$ cat config.mk
export PLATFORM = ihp-sg13g2
export DESIGN_NAME = ins_fetch
export DESIGN_NICKNAME = d
export VERILOG_FILES = /design/src/rtl/ins_fetch_pkg.sv /design/src/rtl/fetch_timeout_ctr.sv /design/src/rtl/ins_fetch.sv
export SDC_FILE = /design/constraint.sdc
export NUM_CORES = 1
export LEC_CHECK = 0
export BUFFER_PORTS_ARGS = -buffer_cell sg13g2_buf_2
export CELL_PAD_IN_SITES_DETAIL_PLACEMENT = 1
export CELL_PAD_IN_SITES_GLOBAL_PLACEMENT = 1
export CORE_MARGIN = 20
export CORE_UTILIZATION = 39
export DETAILED_ROUTE_END_ITERATION = 8
export GPL_TIMING_DRIVEN = 0
export PLACE_DENSITY = 0.75
export RECOVER_POWER = 50
export SLEW_MARGIN = 20
export SYNTH_ARGS = -nofsm -noshare
export SYNTH_HDL_FRONTEND = slang
export SYNTH_SLANG_ARGS = --single-unit
$ cat constraint.sdc
create_clock -name clk -period 1 [get_ports clk]
set_input_delay 0.15 -clock clk [delete_from_list [all_inputs] [get_ports clk]]
set_output_delay 0.15 -clock clk [all_outputs]
set_load 0.01 [all_outputs]
$ cat src/rtl/ins_fetch_pkg.sv
// ---------------------------------------------------------------------------
// ins_fetch_pkg - shared CPU fetch-path types and default widths
// Rev 1.0
// ---------------------------------------------------------------------------
`default_nettype none

package ins_fetch_pkg;

  // Shared with the instruction register and instruction memory.
  localparam int CPU_DATA_W = 8;
  localparam int CPU_ADDR_W = 8;

  typedef enum logic [1:0] {
    ST_IDLE = 2'd0,
    ST_WAIT = 2'd1,
    ST_ERR  = 2'd2
  } fetch_state_t;

endpackage

`default_nettype wire

$ cat src/rtl/fetch_timeout_ctr.sv
// ---------------------------------------------------------------------------
// fetch_timeout_ctr - wait-cycle counter; expired flags the final allowed cycle
// Rev 1.0
// ---------------------------------------------------------------------------
`default_nettype none

module fetch_timeout_ctr #(
  parameter int TIMEOUT_CYC = 16
) (
  input  logic clk,
  input  logic rst_n,
  input  logic clr,
  input  logic en,
  output logic expired
);

  generate
    if (TIMEOUT_CYC == 0) begin : g_disabled
      assign expired = 1'b0;
    end else begin : g_enabled
      localparam int CNT_W = (TIMEOUT_CYC < 2) ? 1 : $clog2(TIMEOUT_CYC);
      localparam logic [CNT_W-1:0] LAST = CNT_W'(TIMEOUT_CYC - 1);

      logic [CNT_W-1:0] cnt_q;
      logic [CNT_W-1:0] cnt_d;

      always_comb begin
        cnt_d = cnt_q;
        if (clr) begin
          cnt_d = '0;
        end else if (en && (cnt_q != LAST)) begin
          cnt_d = cnt_q + 1'b1;
        end
      end

      always_ff @(posedge clk) begin
        if (!rst_n) begin
          cnt_q <= '0;
        end else begin
          cnt_q <= cnt_d;
        end
      end

      // High during the last permitted wait cycle, so the edge that ends it is edge TIMEOUT_CYC.
      assign expired = en && (cnt_q == LAST);
    end
  endgenerate

endmodule

`default_nettype wire

$ cat src/rtl/ins_fetch.sv
// ---------------------------------------------------------------------------
// ins_fetch - PC plus req/ack instruction-memory read feeding the IR bus
// Rev 1.0
// ---------------------------------------------------------------------------
`default_nettype none

module ins_fetch
  import ins_fetch_pkg::*;
#(
  parameter int                DATA_W      = CPU_DATA_W,
  parameter int                ADDR_W      = CPU_ADDR_W,
  parameter logic [ADDR_W-1:0] RESET_PC    = '0,
  parameter int                TIMEOUT_CYC = 16
) (
  input  logic              clk,
  input  logic              rst_n,
  input  logic              fetch_req,
  input  logic              halt,
  input  logic              pc_load,
  input  logic [ADDR_W-1:0] pc_load_val,
  output logic [ADDR_W-1:0] im_addr,
  output logic              im_req,
  input  logic              im_ack,
  input  logic [DATA_W-1:0] im_data,
  output logic [DATA_W-1:0] ins_bus,
  output logic              ins_valid,
  output logic [ADDR_W-1:0] pc,
  output logic              fetch_busy,
  output logic              fetch_err
);

  fetch_state_t      state_q, state_d;
  logic [ADDR_W-1:0] pc_q, pc_d;
  logic [ADDR_W-1:0] im_addr_q, im_addr_d;
  logic [ADDR_W-1:0] pend_val_q, pend_val_d;
  logic              pend_q, pend_d;
  logic              im_req_q, im_req_d;
  logic [DATA_W-1:0] ins_bus_q, ins_bus_d;
  logic              ins_valid_q, ins_valid_d;
  logic              fetch_busy_q, fetch_busy_d;
  logic              fetch_err_q, fetch_err_d;

  logic fetch_start;
  logic to_clr;
  logic to_en;
  logic to_expired;

  assign fetch_start = (state_q == ST_IDLE) && fetch_req && !halt;
  assign to_clr      = (state_q != ST_WAIT);
  assign to_en       = (state_q == ST_WAIT) && !im_ack;

  fetch_timeout_ctr #(
    .TIMEOUT_CYC (TIMEOUT_CYC)
  ) u_timeout (
    .clk     (clk),
    .rst_n   (rst_n),
    .clr     (to_clr),
    .en      (to_en),
    .expired (to_expired)
  );

  always_ff @(posedge clk) begin
    if (!rst_n) begin
      state_q <= ST_IDLE;
    end else begin
      state_q <= state_d;
    end
  end

  // Ack is checked before expiry so a last-cycle ack still completes the fetch.
  always_comb begin
    state_d = state_q;
    case (state_q)
      ST_IDLE: if (fetch_start) state_d = ST_WAIT;
      ST_WAIT: begin
        if (im_ack) begin
          state_d = ST_IDLE;
        end else if (to_expired) begin
          state_d = ST_ERR;
        end
      end
      ST_ERR:  if (pc_load) state_d = ST_IDLE;
      default: state_d = ST_IDLE;
    endcase
  end

  always_comb begin
    pc_d         = pc_q;
    im_addr_d    = im_addr_q;
    pend_val_d   = pend_val_q;
    pend_d       = pend_q;
    im_req_d     = im_req_q;
    ins_bus_d    = ins_bus_q;
    ins_valid_d  = 1'b0;
    fetch_err_d  = fetch_err_q;
    fetch_busy_d = (state_d == ST_WAIT);
    case (state_q)
      ST_IDLE: begin
        if (fetch_start) begin
          im_req_d  = 1'b1;
          im_addr_d = pc_load ? pc_load_val : pc_q;
          pc_d      = pc_load ? pc_load_val : pc_q;
        end else if (pc_load) begin
          pc_d = pc_load_val;
        end
      end
      ST_WAIT: begin
        if (im_ack) begin
          ins_bus_d   = im_data;
          ins_valid_d = 1'b1;
          im_req_d    = 1'b0;
          pend_d      = 1'b0;
          // A redirect arriving with the ack is the most recent one and wins.
          if (pc_load) begin
            pc_d = pc_load_val;
          end else if (pend_q) begin
            pc_d = pend_val_q;
          end else begin
            pc_d = pc_q + 1'b1;
          end
        end else begin
          if (pc_load) begin
            pend_d     = 1'b1;
            pend_val_d = pc_load_val;
          end
          if (to_expired) begin
            im_req_d    = 1'b0;
            fetch_err_d = 1'b1;
            pend_d      = 1'b0;
          end
        end
      end
      ST_ERR: begin
        im_req_d = 1'b0;
        if (pc_load) begin
          pc_d        = pc_load_val;
          fetch_err_d = 1'b0;
        end
      end
      default: begin
        im_req_d = 1'b0;
      end
    endcase
  end

  always_ff @(posedge clk) begin
    if (!rst_n) begin
      pc_q         <= RESET_PC;
      im_addr_q    <= RESET_PC;
      pend_val_q   <= '0;
      pend_q       <= 1'b0;
      im_req_q     <= 1'b0;
      ins_bus_q    <= '0;
      ins_valid_q  <= 1'b0;
      fetch_busy_q <= 1'b0;
      fetch_err_q  <= 1'b0;
    end else begin
      pc_q         <= pc_d;
      im_addr_q    <= im_addr_d;
      pend_val_q   <= pend_val_d;
      pend_q       <= pend_d;
      im_req_q     <= im_req_d;
      ins_bus_q    <= ins_bus_d;
      ins_valid_q  <= ins_valid_d;
      fetch_busy_q <= fetch_busy_d;
      fetch_err_q  <= fetch_err_d;
    end
  end

  assign pc         = pc_q;
  assign im_addr    = im_addr_q;
  assign im_req     = im_req_q;
  assign ins_bus    = ins_bus_q;
  assign ins_valid  = ins_valid_q;
  assign fetch_busy = fetch_busy_q;
  assign fetch_err  = fetch_err_q;

endmodule

`default_nettype wire

$ cat ihp-sg13g2_excerpts/config.mk
# Excerpt of ihp-sg13g2/config.mk
# A value set with ?= is a default, which the design's own settings replace.
export DONT_USE_CELLS += \
sg13g2_lgcp_1 \
sg13g2_sighold \
sg13g2_slgcp_1 \
sg13g2_dfrbp_2
export MIN_ROUTING_LAYER    ?= Metal2
export MAX_ROUTING_LAYER    ?= Metal5
$ cat ihp-sg13g2_excerpts/tech.lef
# Excerpt of ihp-sg13g2/lef/sg13g2_tech.lef
LAYER Metal1
  TYPE ROUTING ;
  DIRECTION HORIZONTAL ;
  PITCH 0.42 ;
  WIDTH 0.16 ;
END Metal1
LAYER Metal2
  TYPE ROUTING ;
  DIRECTION VERTICAL ;
  PITCH 0.48 ;
  WIDTH 0.20 ;
END Metal2
LAYER Metal3
  TYPE ROUTING ;
  DIRECTION HORIZONTAL ;
  PITCH 0.42 ;
  WIDTH 0.20 ;
END Metal3
LAYER Metal4
  TYPE ROUTING ;
  DIRECTION VERTICAL ;
  PITCH 0.48 ;
  WIDTH 0.20 ;
END Metal4
LAYER Metal5
  TYPE ROUTING ;
  DIRECTION HORIZONTAL ;
  PITCH 0.42 ;
  WIDTH 0.20 ;
END Metal5
# Excerpt of ihp-sg13g2/lef/sg13g2_stdcell.lef
SITE CoreSite
  CLASS CORE ;
  SIZE 0.48 BY 3.78 ;
END CoreSite
$ cat ihp-sg13g2_excerpts/setRC.tcl
# Excerpt of ihp-sg13g2/setRC.tcl
# Resistance in kohm and capacitance in pF, per um of wire. Final timing uses extracted values instead.
set_layer_rc -layer Metal2 -resistance 2.53519E-03 -capacitance 1.69121E-04
set_layer_rc -layer Metal3 -resistance 1.54329E-03 -capacitance 1.82832E-04
set_layer_rc -layer Metal4 -resistance 6.31424E-04 -capacitance 1.66454E-04
set_layer_rc -layer Metal5 -resistance 6.84051E-04 -capacitance 8.57431E-05
set_wire_rc -signal -resistance 2.07259E-03 -capacitance 1.73072E-04
set_wire_rc -clock -resistance 2.48603E-03 -capacitance 1.44812E-04
$ cat ihp-sg13g2_excerpts/cells.lib
/* An excerpt, not the whole library; the values are those that the flow read. Cells: for some kinds
   of gate, the type with the most instances after synthesis. Some cells of the worst setup path
   after synthesis are included. Delay tables are given for some arcs of that path, cut to the rows
   and columns near its slews and loads. Of an arc's conditions, only those that set its delay on
   the path are kept. The other tables are samples, cut to their first index points. Everything else
   is left out. */
/* ihp-sg13g2/lib/sg13g2_stdcell_typ_1p20V_25C.lib */
library (sg13g2_stdcell_typ_1p20V_25C) {
  delay_model : table_lookup;
  capacitive_load_unit (1,pf);
  leakage_power_unit : "1pW";
  time_unit : "1ns";
  voltage_unit : "1V";
  input_threshold_pct_fall : 50;
  input_threshold_pct_rise : 50;
  nom_temperature : 25;
  nom_voltage : 1.2;
  output_threshold_pct_fall : 50;
  output_threshold_pct_rise : 50;
  slew_lower_threshold_pct_fall : 20;
  slew_lower_threshold_pct_rise : 20;
  slew_upper_threshold_pct_fall : 80;
  slew_upper_threshold_pct_rise : 80;
  operating_conditions (sg13g2_stdcell_typ_1p20V_25C) {
    process : 1;
    temperature : 25;
    voltage : 1.2;
  }
  lu_table_template (TIMING_DELAY_7x7ds1) {
    variable_1 : input_net_transition;
    variable_2 : total_output_net_capacitance;
  }
  power_lut_template (passive_POWER_7x1ds1) {
    variable_1 : input_transition_time;
  }
  cell (sg13g2_a21oi_1) {
    area : 9.072;
    cell_leakage_power : 114.477;
    pin (Y) {
      direction : "output";
      function : "!((A1*A2)+B1)";
      timing () {
        related_pin : "A2";
        timing_sense : negative_unate;
        timing_type : combinational;
        cell_fall (TIMING_DELAY_7x7ds1) {
          index_1 ("0.0186, 0.0966");
          index_2 ("0.001, 0.0234");
          values ( \
            "0.0437264, 0.138243", \
            "0.0725252, 0.175583" \
          );
        }
      }
    }
    pin (A1) {
      direction : "input";
      capacitance : 0.00301392;
    }
    pin (A2) {
      direction : "input";
      capacitance : 0.00304949;
    }
    pin (B1) {
      direction : "input";
      capacitance : 0.00287829;
    }
  }
  cell (sg13g2_and4_1) {
    area : 14.5152;
    pin (X) {
      direction : "output";
      function : "(A*B*C*D)";
      timing () {
        related_pin : "A";
        timing_sense : positive_unate;
        timing_type : combinational;
        cell_rise (TIMING_DELAY_7x7ds1) {
          index_1 ("0.0186, 0.0966, 0.174, 0.3294");
          index_2 ("0.001, 0.0234");
          values ( \
            "0.113783, 0.19665", \
            "0.14386, 0.227413", \
            "0.168425, 0.252895", \
            "0.205512, 0.291996" \
          );
        }
      }
    }
    pin (A) {
      direction : "input";
      capacitance : 0.00236977;
    }
    pin (B) {
      direction : "input";
      capacitance : 0.00249579;
    }
    pin (C) {
      direction : "input";
      capacitance : 0.00249119;
    }
    pin (D) {
      direction : "input";
      capacitance : 0.00249915;
    }
  }
  cell (sg13g2_dfrbpq_1) {
    area : 48.9888;
    cell_leakage_power : 510.516;
    pin (Q) {
      direction : "output";
      function : "IQ";
      timing () {
        related_pin : "CLK";
        timing_sense : non_unate;
        timing_type : rising_edge;
        cell_rise (TIMING_DELAY_7x7ds1) {
          index_1 ("0.0186, 0.0966");
          index_2 ("0.0234, 0.039");
          values ( \
            "0.221556, 0.264872", \
            "0.259702, 0.303134" \
          );
        }
      }
    }
    pin (CLK) {
      direction : "input";
      capacitance : 0.00276968;
      internal_power () {
        rise_power (passive_POWER_7x1ds1) {
          index_1 ("0.0186, 0.0966, 0.174");
          values ( \
            "0.0110468, 0.0106605, 0.0106869" \
          );
        }
      }
    }
    pin (D) {
      direction : "input";
      capacitance : 0.00141962;
    }
    pin (RESET_B) {
      direction : "input";
      capacitance : 0.00508666;
    }
    ff (IQ,IQN) {
      clear : "RESET_B'";
      clocked_on : "CLK";
      next_state : "D";
    }
  }
  cell (sg13g2_nand2_1) {
    area : 7.2576;
    cell_leakage_power : 81.2456;
    pin (Y) {
      direction : "output";
      function : "!(A*B)";
    }
    pin (A) {
      direction : "input";
      capacitance : 0.00288593;
    }
    pin (B) {
      direction : "input";
      capacitance : 0.00297812;
    }
  }
  cell (sg13g2_nand4_1) {
    area : 10.8864;
    pin (Y) {
      direction : "output";
      function : "!(A*B*C*D)";
      timing () {
        related_pin : "D";
        timing_sense : negative_unate;
        timing_type : combinational;
        cell_fall (TIMING_DELAY_7x7ds1) {
          index_1 ("0.0186, 0.0966");
          index_2 ("0.001, 0.0234, 0.039");
          values ( \
            "0.0829563, 0.26089, 0.383439", \
            "0.108794, 0.289985, 0.412895" \
          );
        }
      }
    }
    pin (A) {
      direction : "input";
      capacitance : 0.00287103;
    }
    pin (B) {
      direction : "input";
      capacitance : 0.00301034;
    }
    pin (C) {
      direction : "input";
      capacitance : 0.00302907;
    }
    pin (D) {
      direction : "input";
      capacitance : 0.00299934;
    }
  }
  cell (sg13g2_nor2_1) {
    area : 7.2576;
    cell_leakage_power : 82.9235;
    pin (Y) {
      direction : "output";
      function : "!(A+B)";
    }
    pin (A) {
      direction : "input";
      capacitance : 0.00304068;
    }
    pin (B) {
      direction : "input";
      capacitance : 0.00291906;
    }
  }
  cell (sg13g2_o21ai_1) {
    area : 9.072;
    cell_leakage_power : 126.64;
    pin (Y) {
      direction : "output";
      function : "!((A1+A2)*B1)";
      timing () {
        related_pin : "A2";
        timing_sense : negative_unate;
        timing_type : combinational;
        cell_rise (TIMING_DELAY_7x7ds1) {
          index_1 ("0.0186, 0.0966");
          index_2 ("0.001, 0.0234");
          values ( \
            "0.0584838, 0.216364", \
            "0.0878974, 0.251992" \
          );
        }
      }
    }
    pin (A1) {
      direction : "input";
      capacitance : 0.00337155;
    }
    pin (A2) {
      direction : "input";
      capacitance : 0.0033406;
    }
    pin (B1) {
      direction : "input";
      capacitance : 0.00320963;
    }
  }
  cell (sg13g2_xnor2_1) {
    area : 14.5152;
    pin (Y) {
      direction : "output";
      function : "!(A^B)";
      timing () {
        related_pin : "B";
        timing_sense : positive_unate;
        timing_type : combinational;
        when : "A";
        cell_fall (TIMING_DELAY_7x7ds1) {
          index_1 ("0.0966, 0.174");
          index_2 ("0.001, 0.0234, 0.039");
          values ( \
            "0.103958, 0.197621, 0.261463", \
            "0.124748, 0.219568, 0.283388" \
          );
        }
      }
    }
    pin (A) {
      direction : "input";
      capacitance : 0.00562179;
    }
    pin (B) {
      direction : "input";
      capacitance : 0.00508831;
    }
  }
}
The excerpt's cells in the synthesized netlist
{"cell": "a21oi_1", "n": 49, "area_um2": 444.5}
{"cell": "dfrbpq_1", "n": 42, "area_um2": 2057.5}
{"cell": "nand2_1", "n": 32, "area_um2": 232.2}
{"cell": "nor2_1", "n": 28, "area_um2": 203.2}
{"cell": "o21ai_1", "n": 22, "area_um2": 199.6}
{"cell": "xnor2_1", "n": 3, "area_um2": 43.5}
{"cell": "nand4_1", "n": 2, "area_um2": 21.8}
{"cell": "and4_1", "n": 1, "area_um2": 14.5}
{"cell": "other types (22)", "n": 94, "area_um2": 910.7}
{"cell": "all cells", "n": 273, "area_um2": 4127.6}

Worst setup path after synthesis, arc by arc
Ideal clock, no wire load.
{"block": "synth_path_start", "path_kind": "flip-flop to flip-flop", "launch_clk_at_ns": 0.0000}
{"cell": "dfrbpq_1", "pins": "CLK->Q", "edge_in_out": "rise->rise", "in_slew_ns": 0.0000, "output_load_pF": 0.0355, "arc_delay_ns": 0.2461}
{"cell": "and4_1", "pins": "A->X", "edge_in_out": "rise->rise", "in_slew_ns": 0.1517, "output_load_pF": 0.0113, "arc_delay_ns": 0.2002}
{"cell": "nand4_1", "pins": "D->Y", "edge_in_out": "rise->fall", "in_slew_ns": 0.0725, "output_load_pF": 0.0081, "arc_delay_ns": 0.1580}
{"cell": "xnor2_1", "pins": "B->Y", "edge_in_out": "fall->fall", "in_slew_ns": 0.1363, "output_load_pF": 0.0032, "arc_delay_ns": 0.1237}
{"cell": "o21ai_1", "pins": "A2->Y", "edge_in_out": "fall->rise", "in_slew_ns": 0.0470, "output_load_pF": 0.0031, "arc_delay_ns": 0.0842}
{"cell": "a21oi_1", "pins": "A2->Y", "edge_in_out": "rise->fall", "in_slew_ns": 0.0714, "output_load_pF": 0.0014, "arc_delay_ns": 0.0651}
{"block": "synth_capture", "arrival_time_ns": 0.8773, "required_time_ns": 0.8729, "slack_ns": -0.0044}

==> metrics <==
Final WS setup -0.02485 ns; gr ovfl total 0; simple-gate share of the synthesized area 24.62%; die area 0.02041 mm2; syn avg cell area 15.12 um2; setup violators final 2; top cells by area, synth dfrbpq_1, a21oi_1, nand2_1; synth unique cells 30; clock root cell buf_4; Finished Core Util 56.54%; Die X around 140 um; Clock Path Buffers 2; Yosys reg bits 42; GRT Util Overall 7.180%; GP Congestion 0.5141; XOR/XNOR share of the synthesized area 1.407%; mux cell area share after synthesis 0%; Tot Pwr 3.565 mW; area leader, netlist dfrbpq_1; max_slew headroom 87.96%; top-area cell type share of the netlist area 49.85%; Least-Margin Pin Slew 0.3020 ns; TritonCTS sink count 42; max-cap violations 0; Crit Path Category register to register; WL/cell about 26 um; R2R depth 5; port buffer count 47; nets 435; core box area roughly 0.010 mm2; WL final 10830 um; Area Overhead vs Synth 38.29%; WL Metal4 294 um; Routed Antenna Nets 0; clk slew on worst S/H paths roughly 0.050 ns; sequential cell area ~0.0021 mm2; CTS buffer count 9; Slew Limit Fails 0; CP endpoint pc[7]; Cell Rows 26; Syn Inst Count 273; Fmax achieved ~980 MHz; worst slack, placed -0.2626 ns; # diodes 0; wire length on Metal3 about 4600 um; routed via count approximately 2300; peak supply drop 4591 uV; initial antenna violation count 0; Final Skew 0.006922 ns; Static Leak 259.9 nW; vias in the first global route 2366; Reg2Reg Setup Slack -0.02 ns; largest net degree at the start of global routing 9; H-tree Lvls 3; dpl hpwl 7977 um; failing checks setup timing; Die H 142.9 um; Final Cycle Share 102.5%; DRT iter0 DRCs 138; Layout fillers between 700 and 800; WP data required 1.11 ns; pwr dens around 620 mW/mm2; Arrival @ worst endpoint 1.14 ns; area of the mapped netlist 0.004128 mm2; reg2reg start pc[0]; area of the multi-input gates 0.001929 mm2; R2R Path End pc[7]; Initial Util 40.89%; crit start category register; max-fanout violation count 0; Vias/cell 5.513; Worst Setup SP pc[0]; outcome finished, violations left; most frequent cells in the layout buf_1, a21oi_1, tiehi; residual DRC count 0; final hold violation count 0; minimum clock period 1.025 ns; hold crit path type input pin to register; Ys Warns 1; largest family of logic cells by synthesized area simple AND/OR/NAND/NOR gates; CTS tree done; RSZ-0062 raised after global routing yes; Metal2 wire length 5904 um; Compound-Gate Fraction of Synth Area 17.62%; first-pass GRT wire length 15860 um; tap cells 0; share of layout cells above drive strength 1 23.02%; DRT Pass-1 Iters 4; insertion delay to the later sink of the worst-skew pair 0.24 ns; Max Fanout on Critical Path 4; most common cell after layout, fill and taps aside buf_1; I/O pin cnt 50; crit end category register; Seq/Total Area, Yosys around 50%
worst min path at each step:
| stage | from | endpoint | slack (ns) | depth (start not counted) |
|---|---|---|---|---|
| after detailed placement | ins_bus[3] | ins_bus[3] | 0.29 | 2 |
| after CTS | im_data[5] | ins_bus[5] | 0.08 | 3 |
| final | im_data[5] | ins_bus[5] | 0.08 | 3 |
| after floorplan | rst_n | u_timeout.g_enabled.cnt_q[3] | 0.26 | 2 |
| after global placement | ins_bus[7] | ins_bus[7] | 0.29 | 2 |
| after global routing | im_data[3] | ins_bus[3] | 0.07 | 3 |
state kept, by name (all words and copies together), names as in the netlist:
name and cells:
ins_bus 8, ins_valid 1, fetch_busy 1, pend_q 1, im_req 1, fetch_err 1, pc 8, u_timeout.g_enabled.cnt_q 4
im_addr 8, state_q 1, pend_val_q 8
kinds of logic after synthesis:
kind of cell,after synthesis
DFF,42
xor gates and xnor gates,4
other,1
buffers and inverters,28
and+or+nand+nor,120
AOI/OAI and AO/OA,78
through the flow:
stage	TNS, ns	area [um2]	instances	hold slack (ns)
2_1_floorplan	0	4427	314	0.2555
3_3_place_gp	-0.7031	4854	361	0.2855
3_5_place_dp	-4.473	4970	377	0.2922
4_1_cts	-0.06815	5349	407	0.08365
5_1_grt	-0.5818	5708	417	0.07083
6_report	-0.03312	5708	417	0.08321
repair_timing:
item,in CTS,in global routing
setup endpoints to repair,31,30
pin swaps,10,30
hold buffers,0,0
setup buffers,16,11
gates resized for setup,27,42
layout make-up:
cell class | instances | area share (%)
Clock inverter | 6 | 0.5722
Clock buffer | 9 | 2.289
Sequential cell | 42 | 36.24
Inverter | 8 | 0.7629
Timing Repair Buffer | 89 | 15.92
Tie cell | 42 | 5.340
Multi-Input combinational cell | 202 | 33.79
Buffer | 19 | 5.086
routing by layer:
| metal | up-vias | track usage [%] | part of all wire [%] |
|---|---|---|---|
| Metal3 | 48 | 10.95 | 43 |
| Metal2 | 1050 | 18.68 | 55 |
| Metal5 | - | 0 | 0 |
| Metal4 | 0 | 0 | 2.7 |
| Metal1 | 1201 | - | - |
cells in the mapped netlist:
master and n:
a21oi_1 49, dfrbpq_1 42, nand2_1 32, nor2_1 28
o21ai_1 22, nand2b_1 14, nand3_1 13, nor2b_1 11
buf_1 10, inv_1 8, and2_1 5, buf_2 5
nor3_1 5, a22oi_1 4, buf_8 3, xnor2_1 3
a21o_1 2, buf_4 2, nand3b_1 2, nand4_1 2
nor4_1 2, a221oi_1 1, and3_1 1, and4_1 1
nand2_2 1, nand2b_2 1, nor2_2 1, or3_1 1
tiehi 1, xor2_1 1
report_power, final:
| part | total, mW | internal [mW] | switching, mW |
|---|---|---|---|
| clock network | 0.761 | 0.349 | 0.412 |
| logic | 0.436 | 0.199 | 0.237 |
| registers | 2.37 | 2.34 | 0.0284 |
| total | 3.56 | 2.89 | 0.678 |
critical path, stage by stage, from the launching register on:
cell	delay, ns
dfrbpq_2	0.22
and4_1	0.18
nand4_1	0.16
xnor2_1	0.15
o21ai_1	0.11
a21oi_1	0.08
No activity file was read; power rests on OpenSTA's default activity.
